This run uses the ASAP7 PDK with modified .lib files. The gates' delay, capacitance and power values were changed, so the results differ from those of the original ASAP7. The other PDK files (.lef, .gds, wire RC) are unchanged.

--- src/rtl/cdb_arbiter.sv ---
// Common Data Bus arbiter: picks one requesting functional unit per cycle and
// broadcasts its tag/result one cycle later. Define CDB_RR_EN for rotating priority.
module cdb_arbiter #(
    parameter int NUM_REQ = 4,
    parameter int TAG_W   = 6,
    parameter int SRC_W   = 2
) (
    input  logic                     CLK,
    input  logic                     RESET,
    input  logic [NUM_REQ-1:0]       REQ,
    input  logic [NUM_REQ*TAG_W-1:0] TAG_IN,
    input  logic [NUM_REQ*32-1:0]    DATA_IN,
    input  logic                     STALL_IN,
    output logic [NUM_REQ-1:0]       GRANT,
    output logic                     CDB_VALID,
    output logic [TAG_W-1:0]         CDB_TAG,
    output logic [31:0]              CDB_DATA,
    output logic [SRC_W-1:0]         CDB_SRC
);

    logic [NUM_REQ-1:0] eligible;
    logic [NUM_REQ-1:0] rotated;
    logic [SRC_W-1:0]   ptr;
    logic [SRC_W-1:0]   win_idx;
    logic               win_valid;
    int                 win_off;
    int                 win_sum;

    logic [TAG_W-1:0]   tag_arr  [NUM_REQ];
    logic [31:0]        data_arr [NUM_REQ];

    // Reset and stall both empty the eligible set, so GRANT is zero without a CDB path.
    assign eligible = (RESET || STALL_IN) ? '0 : REQ;

    // Rotating the doubled vector puts the highest-priority unit at bit 0.
    assign rotated = NUM_REQ'({eligible, eligible} >> ptr);

    // NOTE: every combinational output gets a default before any conditional
    // assignment, otherwise the untaken paths would infer latches.
    always_comb begin
        win_valid = 1'b0;
        win_off   = 0;
        for (int i = NUM_REQ - 1; i >= 0; i--) begin
            if (rotated[i]) begin
                win_valid = 1'b1;
                win_off   = i;
            end
        end
        win_sum = int'(ptr) + win_off;
        if (win_sum >= NUM_REQ) begin
            win_sum = win_sum - NUM_REQ;
        end
        win_idx = SRC_W'(win_sum);
    end

    always_comb begin
        GRANT = '0;
        if (win_valid) begin
            GRANT[win_idx] = 1'b1;
        end
    end

    always_comb begin
        for (int i = 0; i < NUM_REQ; i++) begin
            tag_arr[i]  = TAG_IN[i*TAG_W +: TAG_W];
            data_arr[i] = DATA_IN[i*32 +: 32];
        end
    end

    // NOTE: state uses non-blocking assignments; the payload registers are reset
    // too because consumers may observe CDB_TAG/CDB_DATA right after reset.
    always_ff @(posedge CLK) begin
        if (RESET) begin
            CDB_VALID <= 1'b0;
            CDB_TAG   <= '0;
            CDB_DATA  <= '0;
            CDB_SRC   <= '0;
        end else if (win_valid) begin
            CDB_VALID <= 1'b1;
            CDB_TAG   <= tag_arr[win_idx];
            CDB_DATA  <= data_arr[win_idx];
            CDB_SRC   <= win_idx;
        end else begin
            CDB_VALID <= 1'b0;
        end
    end

`ifdef CDB_RR_EN
    // Pointer moves just past the winner so the winner becomes lowest priority.
    always_ff @(posedge CLK) begin
        if (RESET) begin
            ptr <= '0;
        end else if (win_valid) begin
            ptr <= (win_idx == SRC_W'(NUM_REQ - 1)) ? '0 : win_idx + SRC_W'(1);
        end
    end
`else
    // Fixed priority: the search always starts at unit 0.
    assign ptr = '0;
`endif

endmodule

--- config.mk ---
export PLATFORM = asap7
export DESIGN_NAME = cdb_arbiter
export DESIGN_NICKNAME = d
export VERILOG_FILES = /design/src/rtl/cdb_arbiter.sv
export SDC_FILE = /design/constraint.sdc
export NUM_CORES = 1
export LEC_CHECK = 0
export BUFFER_PORTS_ARGS = -buffer_cell BUFx2_ASAP7_75t_R
export CAP_MARGIN = 20
export CORE_AREA = 1 1 10 12.4
export CORNER = WC
export CTS_BUF_LIST = BUFx8_ASAP7_75t_R
export DETAILED_ROUTE_END_ITERATION = 6
export DIE_AREA = 0 0 11 13.4
export HOLD_SLACK_MARGIN = 12.0
export PLACE_DENSITY_LB_ADDON = 0.15
export RECOVER_POWER = 25
export SYNTH_ARGS = -nofsm -noshare
export SYNTH_HDL_FRONTEND = slang
export SYNTH_SLANG_ARGS = --single-unit
export WC_NLDM_LIB_FILES = /design/modified/asap7sc7p5t_AO_RVT_SS_nldm_211120.lib /design/modified/asap7sc7p5t_INVBUF_RVT_SS_nldm_220122.lib /design/modified/asap7sc7p5t_OA_RVT_SS_nldm_211120.lib /design/modified/asap7sc7p5t_SIMPLE_RVT_SS_nldm_211120.lib /design/modified/asap7sc7p5t_SEQ_RVT_SS_nldm_220123.lib
--- constraint.sdc ---
# times in ps, capacitances in fF
create_clock -name CLK -period 875 [get_ports CLK]
set_clock_uncertainty 20 [all_clocks]
set_input_delay 131.25 -clock CLK [delete_from_list [all_inputs] [get_ports CLK]]
set_output_delay 131.25 -clock CLK [all_outputs]
set_load 10 [all_outputs]
--- asap7_excerpts/config.mk ---
# From asap7/config.mk (excerpt)
# A value set with ?= is a default, which the design's own settings replace.
export DONT_USE_CELLS          = *x1p*_ASAP7* *xp*_ASAP7*
export DONT_USE_CELLS          += SDF* ICG*
export MIN_ROUTING_LAYER       ?= M2
export MIN_CLK_ROUTING_LAYER   ?= M4
export MAX_ROUTING_LAYER       ?= M7
--- asap7_excerpts/tech.lef ---
# From asap7/lef/asap7_tech_1x_201209.lef (excerpt)
LAYER M2
  TYPE ROUTING ;
  DIRECTION HORIZONTAL ;
  WIDTH 0.018 ;
  PITCH 0.045 0.036 ;
END M2
LAYER M3
  TYPE ROUTING ;
  DIRECTION VERTICAL ;
  PITCH 0.036 ;
  WIDTH 0.018 ;
END M3
LAYER M4
  TYPE ROUTING ;
  DIRECTION HORIZONTAL ;
  PITCH 0.048 ;
  WIDTH 0.024 ;
END M4
LAYER M5
  TYPE ROUTING ;
  DIRECTION VERTICAL ;
  PITCH 0.048 ;
  WIDTH 0.024 ;
END M5
LAYER M6
  TYPE ROUTING ;
  DIRECTION HORIZONTAL ;
  PITCH 0.064 ;
  WIDTH 0.032 ;
END M6
LAYER M7
  TYPE ROUTING ;
  DIRECTION VERTICAL ;
  PITCH 0.064 ;
  WIDTH 0.032 ;
  TYPE ROUTING ;
  DIRECTION VERTICAL ;
END M7
# From asap7/lef/asap7sc7p5t_28_R_1x_220121a.lef (excerpt)
SITE asap7sc7p5t
  CLASS CORE ;
  SIZE 0.054 BY 0.270 ;
END asap7sc7p5t
--- asap7_excerpts/setRC.tcl ---
# From asap7/setRC.tcl (excerpt)
# kohm/um and fF/um, for estimates until the routed wires are extracted.
set_layer_rc -layer M2 -resistance 4.62311E-02 -capacitance 1.84542E-01
set_layer_rc -layer M3 -resistance 3.63251E-02 -capacitance 1.53955E-01
set_layer_rc -layer M4 -resistance 2.03083E-02 -capacitance 1.89434E-01
set_layer_rc -layer M5 -resistance 1.93005E-02 -capacitance 1.71593E-01
set_layer_rc -layer M6 -resistance 1.18619E-02 -capacitance 1.76146E-01
set_layer_rc -layer M7 -resistance 1.25311E-02 -capacitance 1.47030E-01
set_wire_rc -signal -resistance 3.23151E-02 -capacitance 1.73323E-01
set_wire_rc -clock -resistance 5.13971E-02 -capacitance 1.44549E-01
--- asap7_excerpts/modified/cells.lib ---
/* modified .lib: these are not the original PDK's values */
/* An excerpt, not the whole library; the values are the modified ones that the flow read. Cells:
   for some kinds of gate, the type with the most instances after synthesis (run 1). It also covers
   part of the worst setup path after synthesis (run 1). Some of that path's arcs have their delay
   table, with only the index points near the path's slews and loads. Of an arc's conditions, only
   those that set its delay on the path are kept. Further tables are examples, with their first few
   index points only. All files have the units and conditions of the first. Everything else is left
   out. */
/* /design/modified/asap7sc7p5t_AO_RVT_SS_nldm_211120.lib (modified) */
library (asap7sc7p5t_AO_RVT_SS_nldm_211120) {
  delay_model : table_lookup;
  capacitive_load_unit (1,ff);
  leakage_power_unit : "1pW";
  time_unit : "1ps";
  voltage_unit : "1V";
  nom_voltage : 0.63;
  lu_table_template (delay_template_7x7_x1) {
    variable_1 : input_net_transition;
    variable_2 : total_output_net_capacitance;
  }
  power_lut_template (power_template_7x7_x1) {
    variable_1 : input_transition_time;
    variable_2 : total_output_net_capacitance;
  }
  cell (AO221x1_ASAP7_75t_R) {
    area : 0.1458;
    leakage_power () {
      value : 590.007;
    }
    pin (Y) {
      direction : output;
      function : "(A1 * A2) + (B1 * B2) + (C)";
      max_capacitance : 46.08;
      timing () {
        related_pin : "A1";
        timing_sense : positive_unate;
        timing_type : combinational;
        cell_rise (delay_template_7x7_x1) {
          index_1 ("5, 10, 20");
          index_2 ("0.72, 1.44");
          values ( \
            "46.1514, 53.3897", \
            "47.9562, 55.2105", \
            "51.901, 59.1455" \
          );
        }
      }
      internal_power () {
        related_pin : "C";
        when : "(!A1 * !A2 * !B1 * !B2)";
        rise_power (power_template_7x7_x1) {
          index_1 ("5, 10");
          index_2 ("0.72, 1.44");
          values ( \
            "0.0546682, 0.0565544", \
            "0.0538, 0.0557332" \
          );
        }
      }
    }
    pin (A1) {
      direction : input;
      capacitance : 0.336609;
      rise_capacitance : 0.334426;
      fall_capacitance : 0.336609;
    }
    pin (A2) {
      direction : input;
      capacitance : 0.311594;
      rise_capacitance : 0.310894;
      fall_capacitance : 0.311594;
    }
    pin (B1) {
      direction : input;
      capacitance : 0.372415;
      rise_capacitance : 0.37233;
      fall_capacitance : 0.372415;
    }
    pin (B2) {
      direction : input;
      capacitance : 0.347317;
      rise_capacitance : 0.347317;
      fall_capacitance : 0.344167;
    }
    pin (C) {
      direction : input;
      capacitance : 0.344879;
      rise_capacitance : 0.341653;
      fall_capacitance : 0.344879;
    }
  }
}
/* /design/modified/asap7sc7p5t_INVBUF_RVT_SS_nldm_220122.lib (modified) */
library (asap7sc7p5t_INVBUF_RVT_SS_nldm_211120) {
  lu_table_template (delay_template_7x7_x1) {
    variable_1 : input_net_transition;
    variable_2 : total_output_net_capacitance;
  }
  cell (BUFx2_ASAP7_75t_R) {
    area : 0.0729;
    leakage_power () {
      value : 1338.99;
    }
    pin (Y) {
      direction : output;
      function : "A";
      max_capacitance : 92.16;
    }
    pin (A) {
      direction : input;
      capacitance : 0.35455;
      rise_capacitance : 0.35455;
      fall_capacitance : 0.354463;
    }
  }
  cell (BUFx6f_ASAP7_75t_R) {
    area : 0.1458;
    pin (Y) {
      direction : output;
      function : "A";
      max_capacitance : 184.32;
      timing () {
        related_pin : "A";
        timing_sense : positive_unate;
        timing_type : combinational;
        cell_rise (delay_template_7x7_x1) {
          index_1 ("10, 20, 40, 80");
          index_2 ("2.88, 5.76, 11.52");
          values ( \
            "17.4996, 20.5044, 25.7026", \
            "20.3504, 23.2803, 28.4779", \
            "25.4899, 28.401, 33.6735", \
            "32.7313, 35.7942, 41.1416" \
          );
        }
        cell_fall (delay_template_7x7_x1) {
          index_1 ("5, 10");
          index_2 ("2.88, 5.76");
          values ( \
            "18.2791, 20.9169", \
            "19.7536, 22.3416" \
          );
        }
      }
    }
    pin (A) {
      direction : input;
      capacitance : 0.783468;
      rise_capacitance : 0.783468;
      fall_capacitance : 0.782614;
    }
  }
  cell (INVx1_ASAP7_75t_R) {
    area : 0.04374;
    leakage_power () {
      value : 261.648;
    }
    pin (Y) {
      direction : output;
      function : "!A";
      max_capacitance : 46.08;
      timing () {
        related_pin : "A";
        timing_sense : negative_unate;
        timing_type : combinational;
        cell_rise (delay_template_7x7_x1) {
          index_1 ("5, 10, 20");
          index_2 ("0.72, 1.44, 2.88");
          values ( \
            "9.04179, 13.3072, 21.7296", \
            "10.652, 14.9468, 23.3789", \
            "13.8411, 18.2262, 26.6772" \
          );
        }
      }
    }
    pin (A) {
      direction : input;
      capacitance : 0.486163;
      rise_capacitance : 0.486163;
      fall_capacitance : 0.485614;
    }
  }
}
/* /design/modified/asap7sc7p5t_OA_RVT_SS_nldm_211120.lib (modified) */
library (asap7sc7p5t_OA_RVT_SS_nldm_211120) {
  lu_table_template (delay_template_7x7_x1) {
    variable_1 : input_net_transition;
    variable_2 : total_output_net_capacitance;
  }
  cell (OA211x2_ASAP7_75t_R) {
    area : 0.11664;
    pin (Y) {
      direction : output;
      function : "(A1 * B * C) + (A2 * B * C)";
      max_capacitance : 92.16;
      timing () {
        related_pin : "B";
        timing_sense : positive_unate;
        timing_type : combinational;
        when : "(A1 * !A2 * C)";
        cell_rise (delay_template_7x7_x1) {
          index_1 ("10, 20, 40");
          index_2 ("2.88, 5.76, 11.52");
          values ( \
            "55.2021, 68.1044, 91.1492", \
            "58.3124, 71.2091, 94.2506", \
            "64.4051, 77.2905, 100.331" \
          );
        }
      }
    }
    pin (A1) {
      direction : input;
      capacitance : 0.330338;
      rise_capacitance : 0.328539;
      fall_capacitance : 0.330338;
    }
    pin (A2) {
      direction : input;
      capacitance : 0.351424;
      rise_capacitance : 0.351424;
      fall_capacitance : 0.351096;
    }
    pin (B) {
      direction : input;
      capacitance : 0.266408;
      rise_capacitance : 0.266408;
      fall_capacitance : 0.262753;
    }
    pin (C) {
      direction : input;
      capacitance : 0.273864;
      rise_capacitance : 0.273864;
      fall_capacitance : 0.268836;
    }
  }
  cell (OA21x2_ASAP7_75t_R) {
    area : 0.10206;
    leakage_power () {
      value : 1148.01;
    }
    pin (Y) {
      direction : output;
      function : "(A1 * B) + (A2 * B)";
      max_capacitance : 92.16;
    }
    pin (A1) {
      direction : input;
      capacitance : 0.374494;
      rise_capacitance : 0.371082;
      fall_capacitance : 0.374494;
    }
    pin (A2) {
      direction : input;
      capacitance : 0.396335;
      rise_capacitance : 0.396335;
      fall_capacitance : 0.395766;
    }
    pin (B) {
      direction : input;
      capacitance : 0.388074;
      rise_capacitance : 0.388074;
      fall_capacitance : 0.383649;
    }
  }
}
/* /design/modified/asap7sc7p5t_SIMPLE_RVT_SS_nldm_211120.lib (modified) */
library (asap7sc7p5t_SIMPLE_RVT_SS_nldm_211120) {
  lu_table_template (delay_template_7x7_x1) {
    variable_1 : input_net_transition;
    variable_2 : total_output_net_capacitance;
  }
  power_lut_template (power_template_7x7_x1) {
    variable_1 : input_transition_time;
    variable_2 : total_output_net_capacitance;
  }
  cell (AND3x1_ASAP7_75t_R) {
    area : 0.08748;
    leakage_power () {
      value : 889.602;
    }
    pin (Y) {
      direction : output;
      function : "(A * B * C)";
      max_capacitance : 46.08;
      timing () {
        related_pin : "A";
        timing_sense : positive_unate;
        timing_type : combinational;
        cell_rise (delay_template_7x7_x1) {
          index_1 ("10, 20");
          index_2 ("2.88, 5.76, 11.52");
          values ( \
            "40.2408, 55.5821, 85.5676", \
            "42.5171, 57.8865, 87.8712" \
          );
        }
      }
      internal_power () {
        related_pin : "C";
        rise_power (power_template_7x7_x1) {
          index_1 ("5, 10");
          index_2 ("0.72, 1.44");
          values ( \
            "0.0743093, 0.0770707", \
            "0.0725359, 0.0752359" \
          );
        }
      }
    }
    pin (A) {
      direction : input;
      capacitance : 0.471854;
      rise_capacitance : 0.47046;
      fall_capacitance : 0.471854;
    }
    pin (B) {
      direction : input;
      capacitance : 0.439574;
      rise_capacitance : 0.439574;
      fall_capacitance : 0.431706;
    }
    pin (C) {
      direction : input;
      capacitance : 0.438895;
      rise_capacitance : 0.438895;
      fall_capacitance : 0.429506;
    }
  }
  cell (NAND2x2_ASAP7_75t_R) {
    area : 0.1458;
    leakage_power () {
      value : 1142.28;
    }
    pin (Y) {
      direction : output;
      function : "(!A) + (!B)";
      max_capacitance : 92.16;
      timing () {
        related_pin : "A";
        timing_sense : negative_unate;
        timing_type : combinational;
        cell_rise (delay_template_7x7_x1) {
          index_1 ("5, 10, 20");
          index_2 ("1.44, 2.88");
          values ( \
            "19.4724, 25.663", \
            "21.5479, 27.8339", \
            "26.2044, 32.4264" \
          );
        }
      }
    }
    pin (A) {
      direction : input;
      capacitance : 1.25385;
      rise_capacitance : 1.25385;
      fall_capacitance : 1.21123;
    }
    pin (B) {
      direction : input;
      capacitance : 1.33766;
      rise_capacitance : 1.33766;
      fall_capacitance : 1.33605;
    }
  }
  cell (NOR2x1_ASAP7_75t_R) {
    area : 0.08748;
    leakage_power () {
      value : 513.961;
    }
    pin (Y) {
      direction : output;
      function : "(!A * !B)";
      max_capacitance : 46.08;
    }
    pin (A) {
      direction : input;
      capacitance : 0.855587;
      rise_capacitance : 0.830914;
      fall_capacitance : 0.855587;
    }
    pin (B) {
      direction : input;
      capacitance : 0.869645;
      rise_capacitance : 0.869645;
      fall_capacitance : 0.868077;
    }
  }
  cell (NOR2x2_ASAP7_75t_R) {
    area : 0.1458;
    pin (Y) {
      direction : output;
      function : "(!A * !B)";
      max_capacitance : 92.16;
      timing () {
        related_pin : "A";
        timing_sense : negative_unate;
        timing_type : combinational;
        cell_rise (delay_template_7x7_x1) {
          index_1 ("5, 10");
          index_2 ("1.44, 2.88");
          values ( \
            "11.4644, 15.3429", \
            "12.7971, 16.7026" \
          );
        }
      }
    }
    pin (A) {
      direction : input;
      capacitance : 1.64722;
      rise_capacitance : 1.60027;
      fall_capacitance : 1.64722;
    }
    pin (B) {
      direction : input;
      capacitance : 1.75377;
      rise_capacitance : 1.75377;
      fall_capacitance : 1.75148;
    }
  }
  cell (OR3x1_ASAP7_75t_R) {
    area : 0.08748;
    leakage_power () {
      value : 540.783;
    }
    pin (Y) {
      direction : output;
      function : "(A) + (B) + (C)";
      max_capacitance : 46.08;
      timing () {
        related_pin : "A";
        timing_sense : positive_unate;
        timing_type : combinational;
        cell_rise (delay_template_7x7_x1) {
          index_1 ("5, 10, 20");
          index_2 ("0.72, 1.44");
          values ( \
            "16.7482, 20.9911", \
            "18.2665, 22.5303", \
            "21.2945, 25.5356" \
          );
        }
      }
    }
    pin (A) {
      direction : input;
      capacitance : 0.543687;
      rise_capacitance : 0.543687;
      fall_capacitance : 0.542955;
    }
    pin (B) {
      direction : input;
      capacitance : 0.505794;
      rise_capacitance : 0.499266;
      fall_capacitance : 0.505794;
    }
    pin (C) {
      direction : input;
      capacitance : 0.50631;
      rise_capacitance : 0.497465;
      fall_capacitance : 0.50631;
    }
  }
}
/* /design/modified/asap7sc7p5t_SEQ_RVT_SS_nldm_220123.lib (modified) */
library (asap7sc7p5t_SEQ_RVT_SS_nldm_220123) {
  lu_table_template (delay_template_7x7) {
    variable_1 : input_net_transition;
    variable_2 : total_output_net_capacitance;
  }
  power_lut_template (passive_power_template_7x1) {
    variable_1 : input_transition_time;
  }
  cell (DFFHQNx1_ASAP7_75t_R) {
    area : 0.2916;
    leakage_power () {
      value : 1416.71;
    }
    pin (QN) {
      direction : output;
      function : "IQN";
      max_capacitance : 46.08;
      timing () {
        related_pin : "CLK";
        timing_sense : non_unate;
        timing_type : rising_edge;
        cell_rise (delay_template_7x7) {
          index_1 ("5, 10");
          index_2 ("0.72, 1.44");
          values ( \
            "58.5595, 65.0545", \
            "60.0954, 66.586" \
          );
        }
      }
    }
    pin (CLK) {
      direction : input;
      capacitance : 0.460037;
      rise_capacitance : 0.459964;
      fall_capacitance : 0.460037;
      internal_power () {
        when : "(!D * !QN)";
        fall_power (passive_power_template_7x1) {
          index_1 ("5, 10");
          values ( \
            "0.383607, 0.381819" \
          );
        }
      }
    }
    pin (D) {
      direction : input;
      capacitance : 0.540468;
      rise_capacitance : 0.540468;
      fall_capacitance : 0.534217;
    }
    ff (IQN,IQNN) {
      clocked_on : "CLK";
      next_state : "!D";
    }
  }
}
The following results are with the modified .lib, not the original.
# Cells and area after synthesis (run 1), for the excerpt's cell types
[synth_cells_by_type]
columns = ["lib_cell", "n", "total_area_um2"]
rows = [
  ["INVx1", 81, 3.543],
  ["AND3x1", 78, 6.823],
  ["AO221x1", 76, 11.081],
  ["BUFx2", 43, 3.135],
  ["DFFHQNx1", 41, 11.956],
  ["OR3x1", 38, 3.324],
  ["BUFx6f", 6, 0.875],
  ["OA21x2", 2, 0.204],
  ["NOR2x1", 2, 0.175],
  ["NAND2x2", 1, 0.146],
  ["NOR2x2", 1, 0.146],
  ["OA211x2", 1, 0.117],
  ["types not in the excerpt (8)", 52, 10.148],
  ["total", 422, 51.672],
]

# Slew, load and delay along the worst setup path after synthesis (run 1)
# Ideal clock, no wire load.
[synth_launch]
path_type = "input to output"
port_arrival_ps = 131.2
[synth_arcs]
columns = ["lib_cell", "pins", "edge_in_out", "in_slew_ps", "fanout", "load_fF", "arc_delay_ps"]
rows = [
  ["BUFx6f", "A->Y", "fall->fall", 0.0, 5, 3.07, 17.0],
  ["NOR2x2", "A->Y", "fall->rise", 9.8, 2, 1.20, 12.1],
  ["BUFx6f", "A->Y", "rise->rise", 13.2, 10, 3.75, 19.3],
  ["OA211x2", "B->Y", "rise->rise", 11.9, 4, 3.13, 56.9],
  ["BUFx6f", "A->Y", "rise->rise", 40.4, 10, 3.59, 26.3],
  ["AND3x1", "A->Y", "rise->rise", 12.3, 1, 10.00, 78.2],
]
[synth_capture]
arrival_ps = 341.0
required_ps = 723.8
setup_slack_ps = 382.7

The following results are with the modified .lib, not the original.
==> out/results.ini, run 1 <==
[critical_path]
critical_path_class=in2out
timing.critical_path.slowest_cell_delay_ps=189
ff2ff_path_depth=3
cp_num_cells=5
cpLargestDelayFamily=compound AO/OA/AOI/OAI gates
critPathMostFrequentCell=BUFx2
worst_ep_required_time_ps=724
critical-path-slowest-cell=OA211x2
worstPathCellList=BUFx2, NOR2x2, OA211x2, AND2x2, BUFx2
worst_setup_path_start_kind=primary input
arr_time_crit_path_ps=632
worstPathBufferInverterCount=2
path_max_fanout=44
timing.critical_path.to_type=primary output

[die]
initial_core_util=0.521
die_width_um=11
num_io_pins=204
floorplan.die_area_um2=147
die_h_um=13.4
core-area_um2=99.2
rows=41

[routing]
detailroute.via_count=4814
drt-total-wl_um=1370
antenna_violating_nets_post_route=0
drt_iter0_drc=205
post-route-drc-count=0
routed_wire_length_per_instance_um=2.06
via_per_inst=7.23
firstDrtPassIters=5

[placement]
place.detailed.hpwl_um=1020
port-buffer-count=203
place_congestion=0.561

[power_and_ir_drop]
total_power_uw=112
pwr_density_cell_nw_per_um2=1680
clkPwrFrac=0.219
comb_power_share=0.392
switching_share=0.392
max-vdd-ir-drop_mv=0.739
static-leakage-power_uw=0.397
p_int_uw=67.4
power_frac_seq=0.389
power.switching_uw=43.7

[clock_network]
postCtsSetupRepairBufs=0
cts_num_sinks=41
clock_root_cell=BUFx8
ctsHoldBuffers=0
tritoncts=done
cts_inserted_buffers=5
clk_path_buf_depth=2
postCtsResizedCells=0
cts.reportedPaths.clkPinSlew_ps=18
clock_latency_ps=50
cts.htree.levels=2

[final_layout]
drive_gt1_frac=0.452
flow.area_growth_from_synthesis_pct=28.3
num-nets-final=743
insertedDiodeCount=0

[global_routing]
grt_max_degree=78
overflow_left_after_global_routing=0
first_global_vias=4567
globalRouteTotalUtil=0.108
grt_pass1_wl_um=2060

[timing]
worst-slew-pin-transition_ps=252
timing.setup.tns_ps=0
timing.max_slew.rel_slack=0.212
max_slew_violation_count=0
period_share=0.895
grt_setup_unrepaired=false
final-hold-violation-count=0
fin_crit_ps=783
timing.final.setup_violations=0
clock.fmax_mhz=1280

[synth]
yosys.area.top_type=DFFHQNx1
sequential_share_of_the_synthesized_area=0.231
yosys_register_bits=41
largest_cells_by_area_after_synthesis=DFFHQNx1 (23%), AO221x1 (21%), AO31x2 (17%), AND3x1 (13%), INVx1 (6.9%)
synth_nets=581
synthesis.instances=422
synth.top_cell.area_share=0.231
ys.warnings.count=1
syn_area_um2=51.7
syn_area_per_cell_um2=0.122
ys_types=20

[flow_run]
max-cap-violations=0

[hold_path]
timing.hold.worst_path_depth=2
holdCritPathClass=reg2reg

[outcome]
outcome=completed

-- tightest hold or removal path, delay by kind of cell (launching register included) --
kind	cells	cell delay, ps
AO/OA/AOI/OAI	2	48
flip-flops	1	63
-- metrics by stage --
stage | instance area (um2) | instances | hold WS, ps | setup slack, ps | util
after floorplan | 51.7 | 422 | 70.8 | 383 | -
after global routing | 66.3 | 666 | 80.9 | 75.5 | 0.668
final | 66.3 | 666 | 75.4 | 91.5 | 0.668
after CTS | 66.3 | 666 | 76.8 | 111 | 0.668
after detailed placement | 65.3 | 659 | 75.9 | 111 | 0.658
after global placement | 65.3 | 659 | 74.2 | 114 | 0.658
-- cell usage after synthesis --
| library cell | n |
|---|---|
| INVx1 | 81 |
| AOI21x1 | 1 |
| NAND2x1 | 1 |
| OR3x1 | 38 |
| AO21x2 | 1 |
| AO21x1 | 1 |
| AO31x2 | 38 |
| DFFHQNx1 | 41 |
| NAND2x2 | 1 |
| OA21x2 | 2 |
| BUFx3 | 5 |
| NOR2x1 | 2 |
| AO221x1 | 76 |
| AND3x1 | 78 |
| AND2x2 | 4 |
| NOR2x2 | 1 |
| OR4x1 | 1 |
| BUFx2 | 43 |
| OA211x2 | 1 |
| BUFx6f | 6 |
-- cell families (layout without fill, tap and decap cells) --
kind of cell | count (synthesis) | in the layout | share of synthesized area
buffers and inverters | 135 | 297 | 0.155
AND/OR/NAND/NOR | 126 | 126 | 0.216
flip-flops | 41 | 41 | 0.231
AO/OA/AOI/OAI | 120 | 120 | 0.398
-- routing by layer --
metal | global-route usage | part of all wire | wire (um)
M2 | 0.196 | 0.29 | 399
M6 | 0 | 0 | 0
M3 | 0.214 | 0.47 | 639
M5 | 0.0756 | 0.11 | 148
M7 | 0 | 0 | 0
M4 | 0.0462 | 0.13 | 182
-- path summary, 6_finish.rpt --
path	startpoint	end	slack, ps
hold / removal	CDB_SRC[0]$_SDFFE_PP0P_	CDB_SRC[0]$_SDFFE_PP0P_	75
setup / recovery	RESET	GRANT[2]	92
hold reg to reg	CDB_SRC[0]$_SDFFE_PP0P_	CDB_SRC[0]$_SDFFE_PP0P_	75
setup reg to reg	CDB_DATA[19]$_SDFFE_PP0P_	CDB_DATA[19]$_SDFFE_PP0P_	673
-- state kept, by name (all words and copies together) (netlist names) --
name / cells
CDB_SRC: 2
CDB_VALID: 1
CDB_DATA: 32
CDB_TAG: 6
-- power groups by stage --
stage	Clock (uW)	Combinational, uW	Sequential, uW
detailed placement	0	43.8	44.3
global placement	0	43.4	44.2
global route	25.9	45.6	43.6
CTS	24.8	43.9	43.4
floorplan	0	32.6	44.0
finish	24.4	43.8	43.4
-- final cells by class --
| cell class | instances | area, um2 |
|---|---|---|
| Fill cell | 559 | 33.0 |
| Multi-Input combinational cell | 246 | 31.7 |
| Timing Repair Buffer | 209 | 15.7 |
| Sequential cell | 41 | 12.0 |
| Inverter | 81 | 3.56 |
| Tap cell | 82 | 2.39 |
| Clock buffer | 5 | 0.875 |
| Clock inverter | 2 | 0.102 |
-- cells in the final DEF (no fill, tap or decap) --
| cell type | Yosys | final |
|---|---|---|
| AND2x2 | 4 | 4 |
| AND3x1 | 78 | 78 |
| AO21x1 | 1 | 1 |
| AO21x2 | 1 | 1 |
| AO221x1 | 76 | 76 |
| AO31x2 | 38 | 38 |
| AOI21x1 | 1 | 1 |
| BUFx2 | 43 | 203 |
| BUFx6f | 6 | 6 |
| BUFx8 | 0 | 5 |
| DFFHQNx1 | 41 | 41 |
| INVx1 | 81 | 81 |
| INVx2 | 0 | 2 |
| NAND2x1 | 1 | 1 |
| NAND2x2 | 1 | 1 |
| NOR2x1 | 2 | 2 |
| NOR2x2 | 1 | 1 |
| OA211x2 | 1 | 1 |
| OA21x2 | 2 | 2 |
| OR3x1 | 38 | 38 |
| OR4x1 | 1 | 1 |
(Power assumes the default switching activity.)
==> run 2, diff against run 1 <==
Settings changed: CORE_AREA 1 1 10 12.4 to 1 1 11 11.2, DIE_AREA 0 0 11 13.4 to 0 0 12 12.2.
The following results are with the modified .lib, not the original.
==> run 2 against run 1 <==
  * Worst hold slack got worse by 0.34 ps
  * First-iteration DRC count increased by 7.8%
  * Design area decreased by 0.31%
  * Register-to-register slack improved by 2 ps
  * Total power increased by 0.18%
  * Fmax increased by 20%
  * Via count decreased by 0.23%
  * Clock power about the same
  * Die area decreased by 0.68%
  * Setup slack improved by 130 ps
==> out/results.ini, run 2 (same netlist as run 1, synthesis figures left out) <==
[clock_network]
tritoncts=done
postCtsSetupRepairBufs=0  ; unchanged
clk_path_buf_depth=2  ; unchanged
cts.reportedPaths.clkPinSlew_ps=18  ; about the same
clock_latency_ps=50  ; about the same
cts_num_sinks=41  ; unchanged
ctsHoldBuffers=0  ; unchanged
postCtsResizedCells=0  ; unchanged
cts.htree.levels=2  ; unchanged
cts_inserted_buffers=5  ; unchanged
clock_root_cell=BUFx8

[critical_path]
ff2ff_path_depth=3  ; unchanged
path_max_fanout=41  ; -6.8%
worst_setup_path_startpoint=RESET
critical_path_class=in2out
arr_time_crit_path_ps=502  ; -131 ps
critPathMostFrequentCell=BUFx2
timing.critical_path.slowest_cell_delay_ps=143  ; -46 ps
worstPathCellList=BUFx2, NOR2x2, OA211x2, AND2x2, BUFx2
regToRegStartpoint=CDB_DATA[25]$_SDFFE_PP0P_
regToRegEndpoint=CDB_DATA[25]$_SDFFE_PP0P_
reg2reg_setup_slack_ps=675  ; +2 ps
worst_setup_path_start_kind=primary input
critical-path-slowest-cell=OA211x2
worst_ep_required_time_ps=724  ; about the same
worstSetupEndpoint=GRANT[2]
timing.critical_path.to_type=primary output

[routing]
post-route-drc-count=0  ; unchanged
firstDrtPassIters=4  ; -1
routed_wire_length_per_instance_um=2.04  ; -0.86%
m3_wirelength_um=581  ; -9.1%
detailroute.via_count=4803  ; -0.23%
antenna_violating_nets_post_route=0  ; unchanged
via_per_inst=7.29  ; +0.83%
drt_iter0_drc=221  ; +7.8%
m2Wirelength_um=468  ; +17%
drt-total-wl_um=1340  ; -1.9%
m4_wirelength_um=170  ; -6.6%

[timing]
grt_setup_unrepaired=false
max_slew_violation_count=0  ; unchanged
final-hold-violation-count=0  ; unchanged
fin_crit_ps=653  ; -131 ps
final_worst_setup_slack_ps=222  ; +131 ps
timing.setup.tns_ps=0  ; unchanged
timing.max_slew.rel_slack=0.378  ; +0.166
clock.fmax_mhz=1530  ; +20%
worst-slew-pin-transition_ps=199  ; -53.1 ps
timing.final.setup_violations=0  ; unchanged
period_share=0.746  ; -0.149

[global_routing]
grt_pass1_wl_um=2140  ; +3.5%
first_global_vias=4647  ; +1.8%
grt_max_degree=83  ; +6.4%
globalRouteTotalUtil=0.110  ; +0.00178
overflow_left_after_global_routing=0  ; unchanged

[final_layout]
largest_reg_flops=32  ; unchanged
layout_commonest_cell=BUFx2
biggestRegsByFlops=CDB_DATA (32), CDB_TAG (6), CDB_SRC (2)
mostFrequentLayoutCells=BUFx2 (203), INVx1 (83), AND3x1 (78)
num-nets-final=743  ; unchanged
flow.area_growth_from_synthesis_pct=27.9
instances_no_fill=659  ; -1.1%
drive_gt1_frac=0.450  ; -0.00248
registers.top_by_ff_count=CDB_DATA
insertedDiodeCount=0  ; unchanged

[power_and_ir_drop]
switching_share=0.393  ; +0.00102
power.switching_uw=43.9  ; +0.44%
max-vdd-ir-drop_mv=0.762  ; +3.2%
p_int_uw=67.5  ; about the same
comb_power_share=0.390  ; -0.002
clkPwrFrac=0.221  ; +0.002
pwr_density_cell_nw_per_um2=1690  ; +0.49%
static-leakage-power_uw=0.397  ; unchanged
power_frac_seq=0.388  ; about the same

[placement]
placedCellCount=651  ; -1.2%
place_worst_setup_slack_ps=223  ; +112 ps
port-buffer-count=203  ; unchanged
place.detailed.hpwl_um=975  ; -4.7%
place_congestion=0.542  ; -3.4%

[die]
rows=37  ; -9.8%
core-area_um2=99.3  ; about the same
die_width_um=12  ; +9.1%
die_h_um=12.2  ; -9.0%
num_io_pins=204  ; unchanged
initial_core_util=0.521  ; about the same
floorplan.die_area_um2=146  ; -0.68%

[flow_run]
max-cap-violations=0  ; unchanged

[outcome]
outcome=completed

[hold_path]
timing.hold.worst_path_depth=2  ; unchanged
holdCritPathClass=reg2reg

run 2: layout make-up:
cell class | count | area [um2]
clock inverters | 3 | 0.131
clock buffers | 5 | 0.875
inverters | 81 | 3.56
flip-flops and latches | 41 | 12.0
multi-input cells | 246 | 31.7
well taps | 74 | 2.16
fillers | 586 | 33.2
repair buffers | 209 | 15.7
run 2: per-stage QoR:
step	hold WS, ps	utilization	power [uW]	cell area [um2]
final	75.1	0.666	112	66.1
after CTS	76.2	0.666	112	66.1
after global placement	74.0	0.656	87.7	65.1
after detailed placement	75.8	0.656	88.1	65.1
after global routing	78.0	0.666	116	66.1
after floorplan	70.8	-	76.6	51.7
run 2: worst min-delay path by stage:
stage	start	to	slack, ps
2_1_floorplan	CDB_SRC[0]$_SDFFE_PP0P_	CDB_SRC[0]$_SDFFE_PP0P_	71
3_3_place_gp	CDB_SRC[0]$_SDFFE_PP0P_	CDB_SRC[0]$_SDFFE_PP0P_	74
3_5_place_dp	CDB_SRC[1]$_SDFFE_PP0P_	CDB_SRC[1]$_SDFFE_PP0P_	76
4_1_cts	CDB_SRC[0]$_SDFFE_PP0P_	CDB_SRC[0]$_SDFFE_PP0P_	76
5_1_grt	CDB_SRC[1]$_SDFFE_PP0P_	CDB_SRC[1]$_SDFFE_PP0P_	78
6_report	CDB_SRC[0]$_SDFFE_PP0P_	CDB_SRC[0]$_SDFFE_PP0P_	75
run 2: layer usage:
metal  global-route usage  part of all wire  vias to the layer above
M7                      0                 0                        -
M6                      0                 0                        0
M5                 0.0613             0.092                        0
M4                 0.0414              0.13                      119
M3                  0.206              0.43                      427
M2                  0.231              0.35                     2374
M1                      -                 -                     1883
run 2: power by group through the flow:
| stage | logic (uW) | clock network (uW) | registers [uW] |
|---|---|---|---|
| after global placement | 43.3 | 0 | 44.4 |
| after global routing | 45.6 | 26.4 | 43.6 |
| after detailed placement | 43.7 | 0 | 44.4 |
| after floorplan | 32.6 | 0 | 44.0 |
| after CTS | 43.8 | 25.0 | 43.4 |
| final | 43.6 | 24.7 | 43.4 |
run 2: critical path: cells and delay by family:
family                 cells  cell delay [ps]
AO/OA/AOI/OAI              1              143
buffers and inverters      2              125
AND/OR/NAND/NOR            2               91
==> run 3, diff against run 2 <==
Settings changed: CORE_AREA 1 1 11 11.2 to 1 1 11.4 11.6, DIE_AREA 0 0 12 12.2 to 0 0 12.4 12.6.
Clock period 875 ps to 672 ps, I/O delays scaled along.
The following results are with the modified .lib, not the original.
==> run 3 against run 2 <==
  * Clock-buffer cell count is the same
  * Via count shrank 1.4%
  * Sequential share of layout area shrank 0.11 points
  * Sequential power grew 30%
  * Critical path type unchanged
==> out/results.ini, run 3 (same netlist as run 1, synthesis figures left out) <==
[outcome]
outcome=completed

[critical_path]
critPathMostFrequentCell=BUFx2
cp_num_cells=8  ; +3
worst_setup_path_start_kind=primary input
critical_path_class=in2out
worst_ep_required_time_ps=551  ; -173 ps
ff2ff_path_depth=3  ; unchanged
critical-path-slowest-cell=BUFx2
arr_time_crit_path_ps=435  ; -67 ps
worstPathCellList=BUFx2, NOR2x2, BUFx6f, AND2x2, NAND2x2, BUFx2, AND2x2, BUFx2
timing.critical_path.slowest_cell_delay_ps=104  ; -39 ps
worstPathBufferInverterCount=4  ; +2
timing.critical_path.to_type=primary output
path_max_fanout=78  ; +90%
cpLargestDelayFamily=buffers and inverters

[global_routing]
globalRouteTotalUtil=0.103  ; -0.00705
first_global_vias=4661  ; +0.30%
overflow_left_after_global_routing=0  ; unchanged
grt_max_degree=79  ; -4.8%
grt_pass1_wl_um=2130  ; -0.47%

[clock_network]
cts.reportedPaths.clkPinSlew_ps=19  ; about the same
tritoncts=done
clock_root_cell=BUFx8
cts_num_sinks=41  ; unchanged
ctsHoldBuffers=0  ; unchanged
cts.htree.levels=2  ; unchanged
cts_inserted_buffers=5  ; unchanged
postCtsResizedCells=0  ; unchanged
clock_latency_ps=51  ; about the same
postCtsSetupRepairBufs=0  ; unchanged
clk_path_buf_depth=2  ; unchanged

[die]
core-area_um2=106  ; +7.2%
die_width_um=12.4  ; +3.3%
initial_core_util=0.486  ; -0.0348
floorplan.die_area_um2=156  ; +6.7%
die_h_um=12.6  ; +3.3%
rows=38  ; +2.7%
num_io_pins=204  ; unchanged

[placement]
placedCellCount=656  ; +0.77%
place_congestion=0.563  ; +4.0%
port-buffer-count=203  ; unchanged
place.detailed.hpwl_um=989  ; +1.5%
place_worst_setup_slack_ps=173  ; -49.7 ps

[final_layout]
instances_no_fill=664  ; +0.76%
drive_gt1_frac=0.457  ; +0.00791
insertedDiodeCount=0  ; unchanged
layout.area.seq_um2=12.0  ; unchanged
mostFrequentLayoutCells=BUFx2 (205), INVx1 (80), AND3x1 (78)
count_of_filler_cells_inserted_in_the_layout=620  ; +5.8%
multiInputGateArea_um2=31.7  ; unchanged
biggestRegsByFlops=CDB_DATA (32), CDB_TAG (6), CDB_SRC (2)
registers.top_by_ff_count=CDB_DATA
largest_reg_flops=32  ; unchanged
layout_commonest_cell=BUFx2
num-nets-final=746  ; +0.40%
flow.area_growth_from_synthesis_pct=28.7

[timing]
max_slew_violation_count=0  ; unchanged
final_worst_setup_slack_ps=116  ; -106 ps
timing.max_slew.rel_slack=0.334  ; -0.0441
timing.final.setup_violations=0  ; unchanged
clock.fmax_mhz=1800
period_share=0.827
worst-slew-pin-transition_ps=213  ; +14.1 ps
timing.setup.tns_ps=0  ; unchanged
grt_setup_unrepaired=false
fin_crit_ps=556
final-hold-violation-count=0  ; unchanged

[routing]
routed_wire_length_per_instance_um=2.03  ; -0.31%
antenna_violating_nets_post_route=0  ; unchanged
firstDrtPassIters=4  ; unchanged
detailroute.via_count=4738  ; -1.4%
drt-total-wl_um=1350  ; +0.45%
post-route-drc-count=0  ; unchanged
drt_iter0_drc=194  ; -12%
via_per_inst=7.14  ; -2.1%

[power_and_ir_drop]
static-leakage-power_uw=0.402  ; +1.1%
pwr_density_cell_nw_per_um2=2210  ; +31%
max-vdd-ir-drop_mv=1.16  ; +52%

[flow_run]
max-cap-violations=0  ; unchanged

[hold_path]
holdCritPathClass=reg2reg
timing.hold.worst_path_depth=2  ; unchanged

## run 3: stage by stage
step / power [uW] / util / cell area, um2 / hold WS, ps
2_1_floorplan: 99.6 / - / 51.7 / 70.8
3_3_place_gp: 115 / 0.616 / 65.6 / 74.1
3_5_place_dp: 115 / 0.616 / 65.6 / 74.1
4_1_cts: 148 / 0.626 / 66.6 / 74.7
5_1_grt: 153 / 0.625 / 66.5 / 76.9
6_report: 147 / 0.625 / 66.5 / 74.7
## run 3: layout make-up
cell class / instances / area share
Multi-Input combinational cell: 246 / 0.477
Timing Repair Buffer: 212 / 0.240
Inverter: 81 / 0.0535
Clock inverter: 3 / 0.00285
Sequential cell: 41 / 0.180
Clock buffer: 5 / 0.0132
Tap cell: 76 / 0.0333
## run 3: path summary, 6_finish.rpt
kind                                         startpoint  slack, ps                 endpoint
worst max-delay path                              RESET        116                 GRANT[2]
worst min-delay path            CDB_SRC[0]$_SDFFE_PP0P_         75  CDB_SRC[0]$_SDFFE_PP0P_
worst max register to register  CDB_TAG[4]$_SDFFE_PP0P_        471  CDB_TAG[4]$_SDFFE_PP0P_
worst min register to register  CDB_SRC[0]$_SDFFE_PP0P_         75  CDB_SRC[0]$_SDFFE_PP0P_
## run 3: where the power goes
group	switching (uW)	internal, uW	leakage, uW
sequential	2.32	53.9	0.0511
combinational	36.9	19.7	0.338
clock	19.3	14.6	0.0126
total	58.6	88.2	0.402
## run 3: metal layers
metal,vias to the layer above,routed length (um),GRT usage
M1,1889,-,-
M3,435,589,0.187
M7,-,0,0
M5,0,114,0.0564
M6,0,0,0
M2,2298,443,0.217
M4,116,202,0.0469
## run 3: worst reg2reg max path: cells and delay by family (launching register included)
| family | cells | stage delay, ps |
|---|---|---|
| AOI/OAI and AO/OA | 1 | 40 |
| DFF | 1 | 72 |
| and+or+nand+nor | 1 | 41 |
| buffers and inverters | 1 | 13 |
